<file path="src/rtl/instr_sequencer.sv">
// Fetch/execute sequencer: loads the IR from instruction RAM and drives the one-hot FETCH/EXEC1/EXEC2 strobes.
// Optional single-step gating of FETCH is enabled by defining SEQ_SINGLE_STEP_EN.
module instr_sequencer #(
  parameter int CNT_W          = 16,
  parameter bit START_ON_RESET = 1'b0
) (
  input  logic             CLK,
  input  logic             RESETn,
  input  logic             START,
  input  logic [15:0]      RAMi_q,
  input  logic             E2,
  input  logic             STP,
`ifdef SEQ_SINGLE_STEP_EN
  input  logic             STEP,
`endif
  output logic [15:0]      instr,
  output logic             FETCH,
  output logic             EXEC1,
  output logic             EXEC2,
  output logic             HALTED,
  output logic [CNT_W-1:0] INSTR_CNT
);

  typedef enum logic [2:0] {
    S_IDLE,
    S_FETCH,
    S_EXEC1,
    S_EXEC2,
    S_HALT
  } state_t;

  state_t state;
  state_t nxt;
  logic   step_go;
  logic   retire;

`ifdef SEQ_SINGLE_STEP_EN
  logic step_q;

  always_ff @(posedge CLK) begin
    if (!RESETn) step_q <= 1'b0;
    else         step_q <= STEP;
  end

  // One rising edge of STEP releases exactly one instruction.
  assign step_go = STEP & ~step_q;
`else
  assign step_go = 1'b1;
`endif

  // NOTE: every signal assigned in always_comb gets a default first, so no latch is inferred.
  always_comb begin
    nxt = state;
    unique case (state)
      S_IDLE:  if (START || START_ON_RESET) nxt = S_FETCH;
      S_FETCH: if (step_go) nxt = S_EXEC1;
      S_EXEC1: begin
        if (STP)     nxt = S_HALT;
        else if (E2) nxt = S_EXEC2;
        else         nxt = S_FETCH;
      end
      S_EXEC2: nxt = S_FETCH;
      S_HALT:  nxt = S_HALT;
      default: nxt = S_IDLE;
    endcase
  end

  // An instruction retires on the edge leaving its last execute cycle, STP included.
  assign retire = (state == S_EXEC2) || ((state == S_EXEC1) && (nxt != S_EXEC2));

  // NOTE: reset is synchronous (sampled on the clock edge) and all state uses non-blocking assignments.
  always_ff @(posedge CLK) begin
    if (!RESETn) begin
      state     <= S_IDLE;
      instr     <= 16'h0000;
      INSTR_CNT <= '0;
      FETCH     <= 1'b0;
      EXEC1     <= 1'b0;
      EXEC2     <= 1'b0;
      HALTED    <= 1'b0;
    end else begin
      state  <= nxt;
      FETCH  <= (nxt == S_FETCH);
      EXEC1  <= (nxt == S_EXEC1);
      EXEC2  <= (nxt == S_EXEC2);
      HALTED <= (nxt == S_HALT);
      if ((state == S_FETCH) && step_go) instr <= RAMi_q;
      if (retire) INSTR_CNT <= INSTR_CNT + CNT_W'(1);
    end
  end

endmodule
</file>
<file path="config.mk">
export PLATFORM = asap7
export DESIGN_NAME = instr_sequencer
export DESIGN_NICKNAME = d
export VERILOG_FILES = /design/src/rtl/instr_sequencer.sv
export SDC_FILE = /design/constraint.sdc
export NUM_CORES = 1
export LEC_CHECK = 0
export BUFFER_PORTS_ARGS = -buffer_cell BUFx2_ASAP7_75t_R
export CORE_MARGIN = 1
export CORE_UTILIZATION = 47
export CORNER = TC
export DETAILED_ROUTE_END_ITERATION = 10
export HOLD_SLACK_MARGIN = 8.0
export PLACE_DENSITY_LB_ADDON = 0.05
export SLEW_MARGIN = 25
export SYNTH_ARGS = -nofsm -noshare
export SYNTH_HDL_FRONTEND = slang
export SYNTH_SLANG_ARGS = --single-unit
</file>
<file path="constraint.sdc">
# times in ps, capacitances in fF
create_clock -name CLK -period 233 [get_ports CLK]
set_input_delay 23.3 -clock CLK [delete_from_list [all_inputs] [get_ports CLK]]
set_output_delay 23.3 -clock CLK [all_outputs]
set_load 0.5 [all_outputs]
</file>
==> results.md, run 1 <==
* Maximum Capacitance Violations at 0
* Critical Path Start Type: flop
* Final #Nets at 285
* Nets in the synthesized netlist at 208
* Clock transition at the registers of the reported paths at between 30 and 40 ps
* Fill cell total of the finished layout at 280
* Register area share after synthesis at 0.467
* Worst-Margin Slew at 61.9 ps
* Die outline height at 9.10 um
* Nature of the critical path endpoint: flop
* Final Setup Violations at 9
* Final TNS setup at -132 ps
* First-pass GRT wire length at 745 um
* Input/output buffers at 56
* Compound-cell area share of the yosys netlist at 0.148
* Most frequent cells in the layout: 62 x BUFx2, 41 x INVx1, 38 x DFFHQNx1
* Number of standard cells in the layout, taps in and fillers out at 317
* Tmin final at between 200 and 300 ps
* Number of warnings issued by yosys at 1
* Worst endpoint data arrival time at between 200 and 300 ps
* Count of final hold-check violations at 0
* Total Routing Usage GR at 0.0734
* Cell area after layout at roughly 31 um2
* Routed wire length at 464 um
* Library cell occupying the most area in the post-synthesis netlist: DFFHQNx1
* Worst setup margin at -20.6 ps
* Core area at 49.7 um2
* Predominant post-synthesis flop cell: DFFHQNx1
* Wl on M2 at 162 um
* Run status: finished with violations
* Post-route DRC violation count at 0
* Antenna viol nets, final at 0
* Fraction of layout cells with a size suffix above 1 at 0.525
* Overall power at ~380 uW
* Xor and xnor fraction of the mapped netlist area at 0.0209
* Unrepaired setup endpoints after global routing: true
* Most common cell after layout, fill and taps aside: BUFx2
* DPL Wire Length at between 300 and 400 um
* Clock latency reported for the late side of the worst-skew pair at ~53 ps
* Total die area at 82.9 um2
* Area share of the leading cell type in the synthesized netlist at 0.467
* Largest family of logic cells by synthesized area: simple AND/OR/NAND/NOR gates
* Via count of the routed design at between 1500 and 2000
* Highest routing layer actually used: M5
* WL per Instance at around 1.5 um
* Failing checks: negative setup slack
* Area growth from synthesis to layout at 32.3%
* Instance area after placement at between 30 and 40 um2
* DP Cell Count at 304
* Final max-slew violation count at 0
* FP Rows at 26
* Root Buffer: BUFx2
* Via-per-instance ratio at 5.79
* Number of violations reported at the end of detailed-routing iteration 0 at 25
* Final Core Density at 0.632
* Cell area power density at 12000 nW/um2
* Classification of the worst-slack hold path: in -> reg
* Largest cells by area after synthesis: DFFHQNx1 47%, OA211x2 8.9%, INVx1 7.7%
* Routed length on M4 at 44 um
* CTS max path bufs at 2
* Die width at 9.10 um
* Worst-case clock skew at 4.58 ps
* Count of TritonRoute iterations in the first routing pass at 3
* Largest net degree at the start of global routing at 22
* Fin crit share at 1.09
* Total CTS buffers at 5
* Static Leak at 31.6 nW
* Worst max-slew margin expressed relative to the limit at 0.807
* Final weighted congestion of routability-driven global placement at 0.555
* Share of async-settable or async-resettable flops after synthesis at 0
* Cell area after technology mapping at 23.7 um2
* Aggregate global routing overflow at 0
* M3 WL at 219 um
* Number of levels the H-tree was split into at 2
* Largest vdd supply drop at around 0.0023 V
* CP max FO at 6
* Synth Area per Inst at 0.127 um2
* WS Path Type: reg -> reg
* Fraction of the mapped netlist area in simple logic gates at 0.262
* Number of clock sinks at 38
* Maximum clock frequency at 3940 MHz
* Number of global-route vias before repair at 1862
* Synth Instances at 187
* I/O Pins at 57
* Share of synthesized cell area in full adder, half adder and majority cells at 0
* Worst endpoint required time at 272 ps
* Initial standard-cell utilization of the core at 0.478
* Number of antenna diodes at 0
* Clock tree from TritonCTS: built
* Post-synth cell types at 24
* Number of synthesized register bits at 38
[power breakdown]
| part | total (mW) | switching [mW] | internal, mW |
|---|---|---|---|
| registers | 0.210 | 0.00335 | 0.207 |
| logic | 0.0578 | 0.0252 | 0.0326 |
| clock network | 0.108 | 0.0633 | 0.0452 |
| total | 0.376 | 0.0919 | 0.285 |
[Yosys cell counts, types with 2 or more instances]
| cell type | count |
|---|---|
| OR3x1 | 7 |
| NAND2x1 | 7 |
| INVx1 | 42 |
| XNOR2x2 | 2 |
| NOR2x1 | 3 |
| AND2x2 | 5 |
| OAI21x1 | 4 |
| BUFx2 | 8 |
| OR4x1 | 5 |
| AO21x1 | 2 |
| AND3x1 | 14 |
| OR3x2 | 2 |
| OA211x2 | 18 |
| AND3x2 | 2 |
| OR2x2 | 20 |
| DFFHQNx1 | 38 |
[sequential cells by signal, summed over array words and instances (netlist names)]
signal / cells
state: 2
HALTED: 1
FETCH: 1
INSTR_CNT: 16
EXEC1: 1
EXEC2: 1
instr: 16
[final timing paths]
path | cells after the start | to | slack, ps | from
worst max-delay path | 5 | INSTR_CNT[15] | -21 | INSTR_CNT[3]
worst min-delay path | 2 | HALTED | 10 | RESETn
worst max register to register | 5 | INSTR_CNT[15] | -21 | INSTR_CNT[3]
worst min register to register | 1 | INSTR_CNT[9] | 61 | INSTR_CNT[9]
[metrics by stage]
stage	worst slack [ps]	hold slack, ps
finish	-20.6	9.90
detailed placement	-28.6	62.3
floorplan	-31.9	26.6
global route	-27.4	8.41
CTS	-23.3	8.59
global placement	-24.5	60.7
[area by class of cell]
| class | instances | area, um2 | share of cell area |
|---|---|---|---|
| tap | 52 | 1.52 | 0.0483 |
| multi-input combinational | 99 | 10.2 | 0.326 |
| inverter | 42 | 1.87 | 0.0595 |
| clock buffer | 8 | 0.714 | 0.0228 |
| timing repair buffer | 78 | 5.99 | 0.191 |
| sequential | 38 | 11.1 | 0.353 |
[layer usage]
metal / vias up / track usage
M1: 753 / -
M2: 941 / 0.129
M3: 103 / 0.152
M4: 38 / 0.0406
M5: 0 / 0.0376
M6: 0 / 0
M7: - / 0
[worst max-delay path, cell delays in order (launching register included)]
cell and delay, ps:
DFFHQNx1 59, OR4x1 45, OR3x2 44, OR3x2 47, OA31x2 29, NOR3x1 14
[what timing repair did]
item / CTS / global route
endpoints found under the setup margin: 10 / 9
resized for setup: 0 / 0
pin swaps: 3 / 4
cloned: 0 / 0
endpoints found under the hold margin: 1 / 0
setup buffers: 3 / 1
hold buffers: 1 / 0
[cells by family after synthesis]
logic type | count (synthesis)
buf+inv | 50
simple gates | 68
compound gates | 28
flops | 38
xor+xnor | 3
Note: power is estimated with default switching activity, not from simulation.
==> inputs of run 2 (changes only) <==
--- a/config.mk
+++ b/config.mk
@@ -6,8 +6,10 @@
 export NUM_CORES = 1
 export LEC_CHECK = 0
 export BUFFER_PORTS_ARGS = -buffer_cell BUFx2_ASAP7_75t_R
+export CELL_PAD_IN_SITES_DETAIL_PLACEMENT = 1
+export CELL_PAD_IN_SITES_GLOBAL_PLACEMENT = 1
 export CORE_MARGIN = 1
-export CORE_UTILIZATION = 47
+export CORE_UTILIZATION = 35
 export CORNER = TC
 export DETAILED_ROUTE_END_ITERATION = 10
 export HOLD_SLACK_MARGIN = 8.0
==> results.md, run 2 (same netlist as run 1, synthesis figures left out) <==
* Run status: finished with violations
* Failing checks: negative setup slack
* Worst endpoint data arrival time at 296 ps (+3 ps)
* Number of clock sinks at 38 (unchanged)
* Total die area at 105 um2 (+26%)
* Tmin final at 257 ps (+3.29 ps)
* Clock transition at the registers of the reported paths at 37 ps (+2 ps)
* Total Routing Usage GR at 0.0632 (-0.0102)
* First-pass GRT wire length at 827 um (+11%)
* Sequential fraction of design power at 0.493 (-0.065)
* Fin crit share at 1.10 (+0.0141)
* Critical Path Start Type: flop
* Internal Pwr Total at 330 uW (+16%)
* M3 WL at 250 um (+14%)
* Total CTS buffers at 5 (unchanged)
* Power share of the combinational group at 0.140 (-0.013)
* Number of levels the H-tree was split into at 2 (unchanged)
* Worst endpoint required time at 272 ps (about the same)
* Routed wire length at 503 um (+8.4%)
* Number of antenna diodes at 0 (unchanged)
* Nature of the critical path endpoint: flop
* WL per Instance at 1.53 um (+4.5%)
* Maximum Capacitance Violations at 0 (unchanged)
* Number of violations reported at the end of detailed-routing iteration 0 at 40 (+60%)
* Final max-slew violation count at 0 (unchanged)
* Clock network fraction of design power at 0.367 (+0.079)
* FP Rows at 30 (+15%)
* Most frequent cells in the layout: 65 x BUFx2, 41 x INVx1, 38 x DFFHQNx1
* Worst-Margin Slew at 63.5 ps (+1.60 ps)
* Number of global-route vias before repair at 1957 (+5.1%)
* Instance area after placement at 30.7 um2 (+1.5%)
* Via-per-instance ratio at 5.49 (-5.2%)
* Fraction of layout cells with a size suffix above 1 at 0.532 (+0.00707)
* I/O Pins at 57 (unchanged)
* Largest registers in the final layout: INSTR_CNT x16, instr x16, state x2
* Post-route DRC violation count at 0 (unchanged)
* Cell area after layout at 32.4 um2 (+3.2%)
* Routed length on M4 at 43 um (-2.3%)
* Maximum clock frequency at 3890 MHz (-1.3%)
* Worst-case clock skew at 5.45 ps (+0.870 ps)
* Fill cell total of the finished layout at 479 (+71%)
* CP max FO at 6 (unchanged)
* Overall power at 426 uW (+13%)
* WS Path Type: reg -> reg
* Die outline height at 10.2 um (+12%)
* Root Buffer: BUFx2
* Antenna viol nets, final at 0 (unchanged)
* Storage element area at 11.1 um2 (unchanged)
* Static Leak at 32.9 nW (+4.2%)
* Final Core Density at 0.491 (-0.142)
* Area growth from synthesis to layout at 36.6%
* Initial standard-cell utilization of the core at 0.359 (-0.119)
* Aggregate global routing overflow at 0 (unchanged)
* Most common cell after layout, fill and taps aside: BUFx2
* Largest net degree at the start of global routing at 30 (+36%)
* Clock tree from TritonCTS: built
* Switching part of the total at 0.224 (-0.0202)
* Wl on M2 at 174 um (+7.4%)
* Worst setup margin at -23.9 ps (-3.29 ps)
* Switching power of the nets at 95.3 uW (+3.7%)
* Unrepaired setup endpoints after global routing: true
* Worst max-slew margin expressed relative to the limit at 0.802 (-0.00500)
* Core area at 66.0 um2 (+33%)
* Classification of the worst-slack hold path: in -> reg
* Final #Nets at 289 (+1.4%)
* Final TNS setup at -168 ps (-36.2 ps)
* Input/output buffers at 56 (unchanged)
* Clock latency reported for the late side of the worst-skew pair at 54 ps (about the same)
* Area of the multi-input gates at 10.2 um2 (unchanged)
* Count of TritonRoute iterations in the first routing pass at 2 (-1)
* Via count of the routed design at 1806 (-1.6%)
* DPL Wire Length at 402 um (+11%)
* Largest vdd supply drop at 0.00268 V (+15%)
* Final Setup Violations at 10 (+1)
* Die width at 10.2 um (+12%)
* Count of final hold-check violations at 0 (unchanged)
* Cell area power density at 13100 nW/um2 (+9.6%)
* CTS max path bufs at 2 (unchanged)
* Final weighted congestion of routability-driven global placement at 0.503 (-9.3%)
## run 2: worst paths after layout
check / start / endpoint / slack, ps / cells past startpoint
hold reg to reg: INSTR_CNT[9] / INSTR_CNT[9] / 72 / 2
setup / recovery: INSTR_CNT[1] / INSTR_CNT[15] / -24 / 5
setup reg to reg: INSTR_CNT[1] / INSTR_CNT[15] / -24 / 5
hold / removal: START / state[0] / 14 / 3
## run 2: worst max-delay path: stages (launching register included)
cell and delay, ps:
DFFHQNx1 60, OR4x1 45, OR3x2 44, OR3x2 48
OA31x2 29, NOR3x1 15
## run 2: stage by stage
step                      worst slack, ps  hold slack [ps]  cells
final                               -23.9             13.6    329
after detailed placement            -29.7             54.3    314
after floorplan                     -31.9             26.6    187
after global placement              -25.5             53.8    314
after CTS                           -25.6             11.5    328
after global routing                -30.5             8.05    329
## run 2: power by group through the flow
stage	registers [mW]	clock network (mW)	logic [mW]
finish	0.210	0.156	0.0595
global route	0.211	0.164	0.0632
CTS	0.210	0.159	0.0604
detailed placement	0.219	0	0.0590
global placement	0.219	0	0.0580
floorplan	0.220	0	0.0363
## run 2: repair_timing
action	in CTS	in global routing
pin swaps	3	4
hold endpoints to repair	6	0
endpoints found under the setup margin	10	10
gates cloned	0	0
resized for setup	0	0
setup buffers	2	1
hold buffers	4	0
## run 2: metal layers
| layer | global-route usage | share of wire | vias up |
|---|---|---|---|
| M1 | - | - | 761 |
| M3 | 0.133 | 0.50 | 79 |
| M5 | 0.0296 | 0.068 | 0 |
| M2 | 0.111 | 0.35 | 923 |
| M7 | 0 | 0 | - |
| M4 | 0.0345 | 0.085 | 43 |
| M6 | 0 | 0 | 0 |
## run 2: area by class of cell
cell class                      count  share of cell area
Multi-Input combinational cell     99               0.315
Timing Repair Buffer               82               0.196
Tap cell                           60              0.0540
Sequential cell                    38               0.342
Inverter                           42              0.0576
Clock buffer                        8              0.0347
==> inputs of run 3 (changes only) <==
--- a/config.mk
+++ b/config.mk
@@ -13,7 +13,7 @@
 export CORNER = TC
 export DETAILED_ROUTE_END_ITERATION = 10
 export HOLD_SLACK_MARGIN = 8.0
-export PLACE_DENSITY_LB_ADDON = 0.05
+export PLACE_DENSITY_LB_ADDON = 0.2
 export SLEW_MARGIN = 25
 export SYNTH_ARGS = -nofsm -noshare
 export SYNTH_HDL_FRONTEND = slang
==> results.md, run 3 (same netlist as run 1, synthesis figures left out) <==
* Aggregate global routing overflow at 0 (unchanged)
* Total die area at 105 um2 (unchanged)
* Classification of the worst-slack hold path: in -> reg
* Most frequent cells in the layout: 64 x BUFx2, 41 x INVx1, 38 x DFFHQNx1
* Root Buffer: BUFx2
* Number of violations reported at the end of detailed-routing iteration 0 at 12 (-70%)
* Maximum clock frequency at 3990 MHz (+2.5%)
* Number of levels the H-tree was split into at 2 (unchanged)
* Maximum Capacitance Violations at 0 (unchanged)
* Number of global-route vias before repair at 1902 (-2.8%)
* Failing checks: negative setup slack
* Post-route DRC violation count at 0 (unchanged)
* Total CTS buffers at 5 (unchanged)
* WL per Instance at 1.45 um (-5.1%)
* Number of clock sinks at 38 (unchanged)
* First-pass GRT wire length at 791 um (-4.4%)
* DPL Wire Length at 366 um (-9.1%)
* Tmin final at 251 ps (-6.15 ps)
* Clock tree from TritonCTS: built
* Worst-case clock skew at 4.37 ps (-1.08 ps)
* Largest vdd supply drop at 0.00372 V (+39%)
* Core area at 66.0 um2 (unchanged)
* Largest net degree at the start of global routing at 35 (+17%)
* Worst endpoint required time at 271 ps (about the same)
* I/O Pins at 57 (unchanged)
* Wl on M2 at 187 um (+7.5%)
* Most common cell after layout, fill and taps aside: BUFx2
* M3 WL at 212 um (-15%)
* Fraction of layout cells with a size suffix above 1 at 0.535 (+0.00346)
* Final Setup Violations at 10 (unchanged)
* Routed length on M4 at 53 um (+23%)
* Worst endpoint data arrival time at 289 ps (-7 ps)
* Fin crit share at 1.08 (-0.0264)
* Initial standard-cell utilization of the core at 0.359 (unchanged)
* Die width at 10.2 um (unchanged)
* Via count of the routed design at 1843 (+2.0%)
* Total Routing Usage GR at 0.0600 (-0.00327)
* Clock latency reported for the late side of the worst-skew pair at 52 ps (-2 ps)
* Final max-slew violation count at 0 (unchanged)
* Worst max-slew margin expressed relative to the limit at 0.662 (-0.139)
* Antenna viol nets, final at 0 (unchanged)
* Static Leak at 32.9 nW (-0.12%)
* CTS max path bufs at 2 (unchanged)
* Count of TritonRoute iterations in the first routing pass at 2 (unchanged)
* Run status: finished with violations
* Worst-Margin Slew at 108 ps (+44.6 ps)
* Via-per-instance ratio at 5.57 (+1.4%)
* Final Core Density at 0.488 (-0.00287)
* Count of final hold-check violations at 0 (unchanged)
* Area growth from synthesis to layout at 35.8%
* Routed wire length at 480 um (-4.6%)
* Fill cell total of the finished layout at 484 (+1.0%)
* FP Rows at 30 (unchanged)
* Largest registers in the final layout: INSTR_CNT x16, instr x16, state x2
* Worst setup margin at -17.8 ps (+6.15 ps)
* Die outline height at 10.2 um (unchanged)
* Input/output buffers at 56 (unchanged)
* Critical Path Start Type: flop
* Final #Nets at 291 (+0.69%)
* Clock transition at the registers of the reported paths at 34 ps (-3 ps)
* Number of antenna diodes at 0 (unchanged)
* Final weighted congestion of routability-driven global placement at 0.512 (+1.8%)
* Unrepaired setup endpoints after global routing: true
* Highest routing layer actually used: M5
* Nature of the critical path endpoint: flop
* Cell area power density at 11900 nW/um2 (-9.2%)
* WS Path Type: reg -> reg
* Worst hold margin at 15.0 ps (+1.33 ps)
* CP max FO at 6 (unchanged)
## run 3: changes by cell type in the layout (fill, tap and decap cells not counted)
cell    delta
BUFx3      +4
BUFx4f     +1
BUFx2      -1
BUFx24     -1
BUFx6f     -1
## run 3: final timing paths
path | slack, ps | cells past startpoint | start | to
setup / recovery | -18 | 5 | INSTR_CNT[1] | INSTR_CNT[15]
hold / removal | 15 | 3 | START | state[0]
setup reg to reg | -18 | 5 | INSTR_CNT[1] | INSTR_CNT[15]
hold reg to reg | 72 | 2 | INSTR_CNT[9] | INSTR_CNT[9]
## run 3: per-stage QoR
stage	worst slack, ps	setup TNS [ps]	instance area [um2]	power [mW]	cells
6_report	-17.8	-111	32.2	0.384	331
5_1_grt	-25.9	-192	32.2	0.396	331
4_1_cts	-20.3	-124	31.8	0.385	326
3_5_place_dp	-27.9	-198	30.7	0.277	314
3_3_place_gp	-25.2	-177	30.7	0.277	314
2_1_floorplan	-31.9	-256	23.9	0.256	187
## run 3: what timing repair did
item / CTS / global route
gates resized for setup: 0 / 1
setup buffers: 3 / 4
hold buffers: 1 / 1
cloned: 0 / 0
pin swaps: 3 / 3
setup endpoints to repair: 10 / 13
endpoints found under the hold margin: 1 / 1
## run 3: routing by layer
metal,global-route usage,vias up
M1,-,765
M7,0,-
M6,0,0
M5,0.0246,0
M2,0.117,950
M4,0.0381,41
M3,0.115,87
## run 3: report_power, final
part / switching, mW / internal [mW] / leakage [nW]
combinational: 0.0257 / 0.0339 / 23.6
clock: 0.0627 / 0.0518 / 0.853
sequential: 0.00322 / 0.207 / 8.42
total: 0.0916 / 0.293 / 32.9
## run 3: cell type report
type	count	area, um2	area share
tap	60	1.75	0.0543
sequential	38	11.1	0.344
clock buffer	8	0.758	0.0235
inverter	42	1.87	0.0579
timing repair buffer	84	6.53	0.203
multi-input combinational	99	10.2	0.317
## run 3: critical path: stages, from the launching register on
cell	delay [ps]
DFFHQNx1	59
OR4x1	44
OR3x2	43
OR3x2	48
OA31x2	29
NOR3x1	14
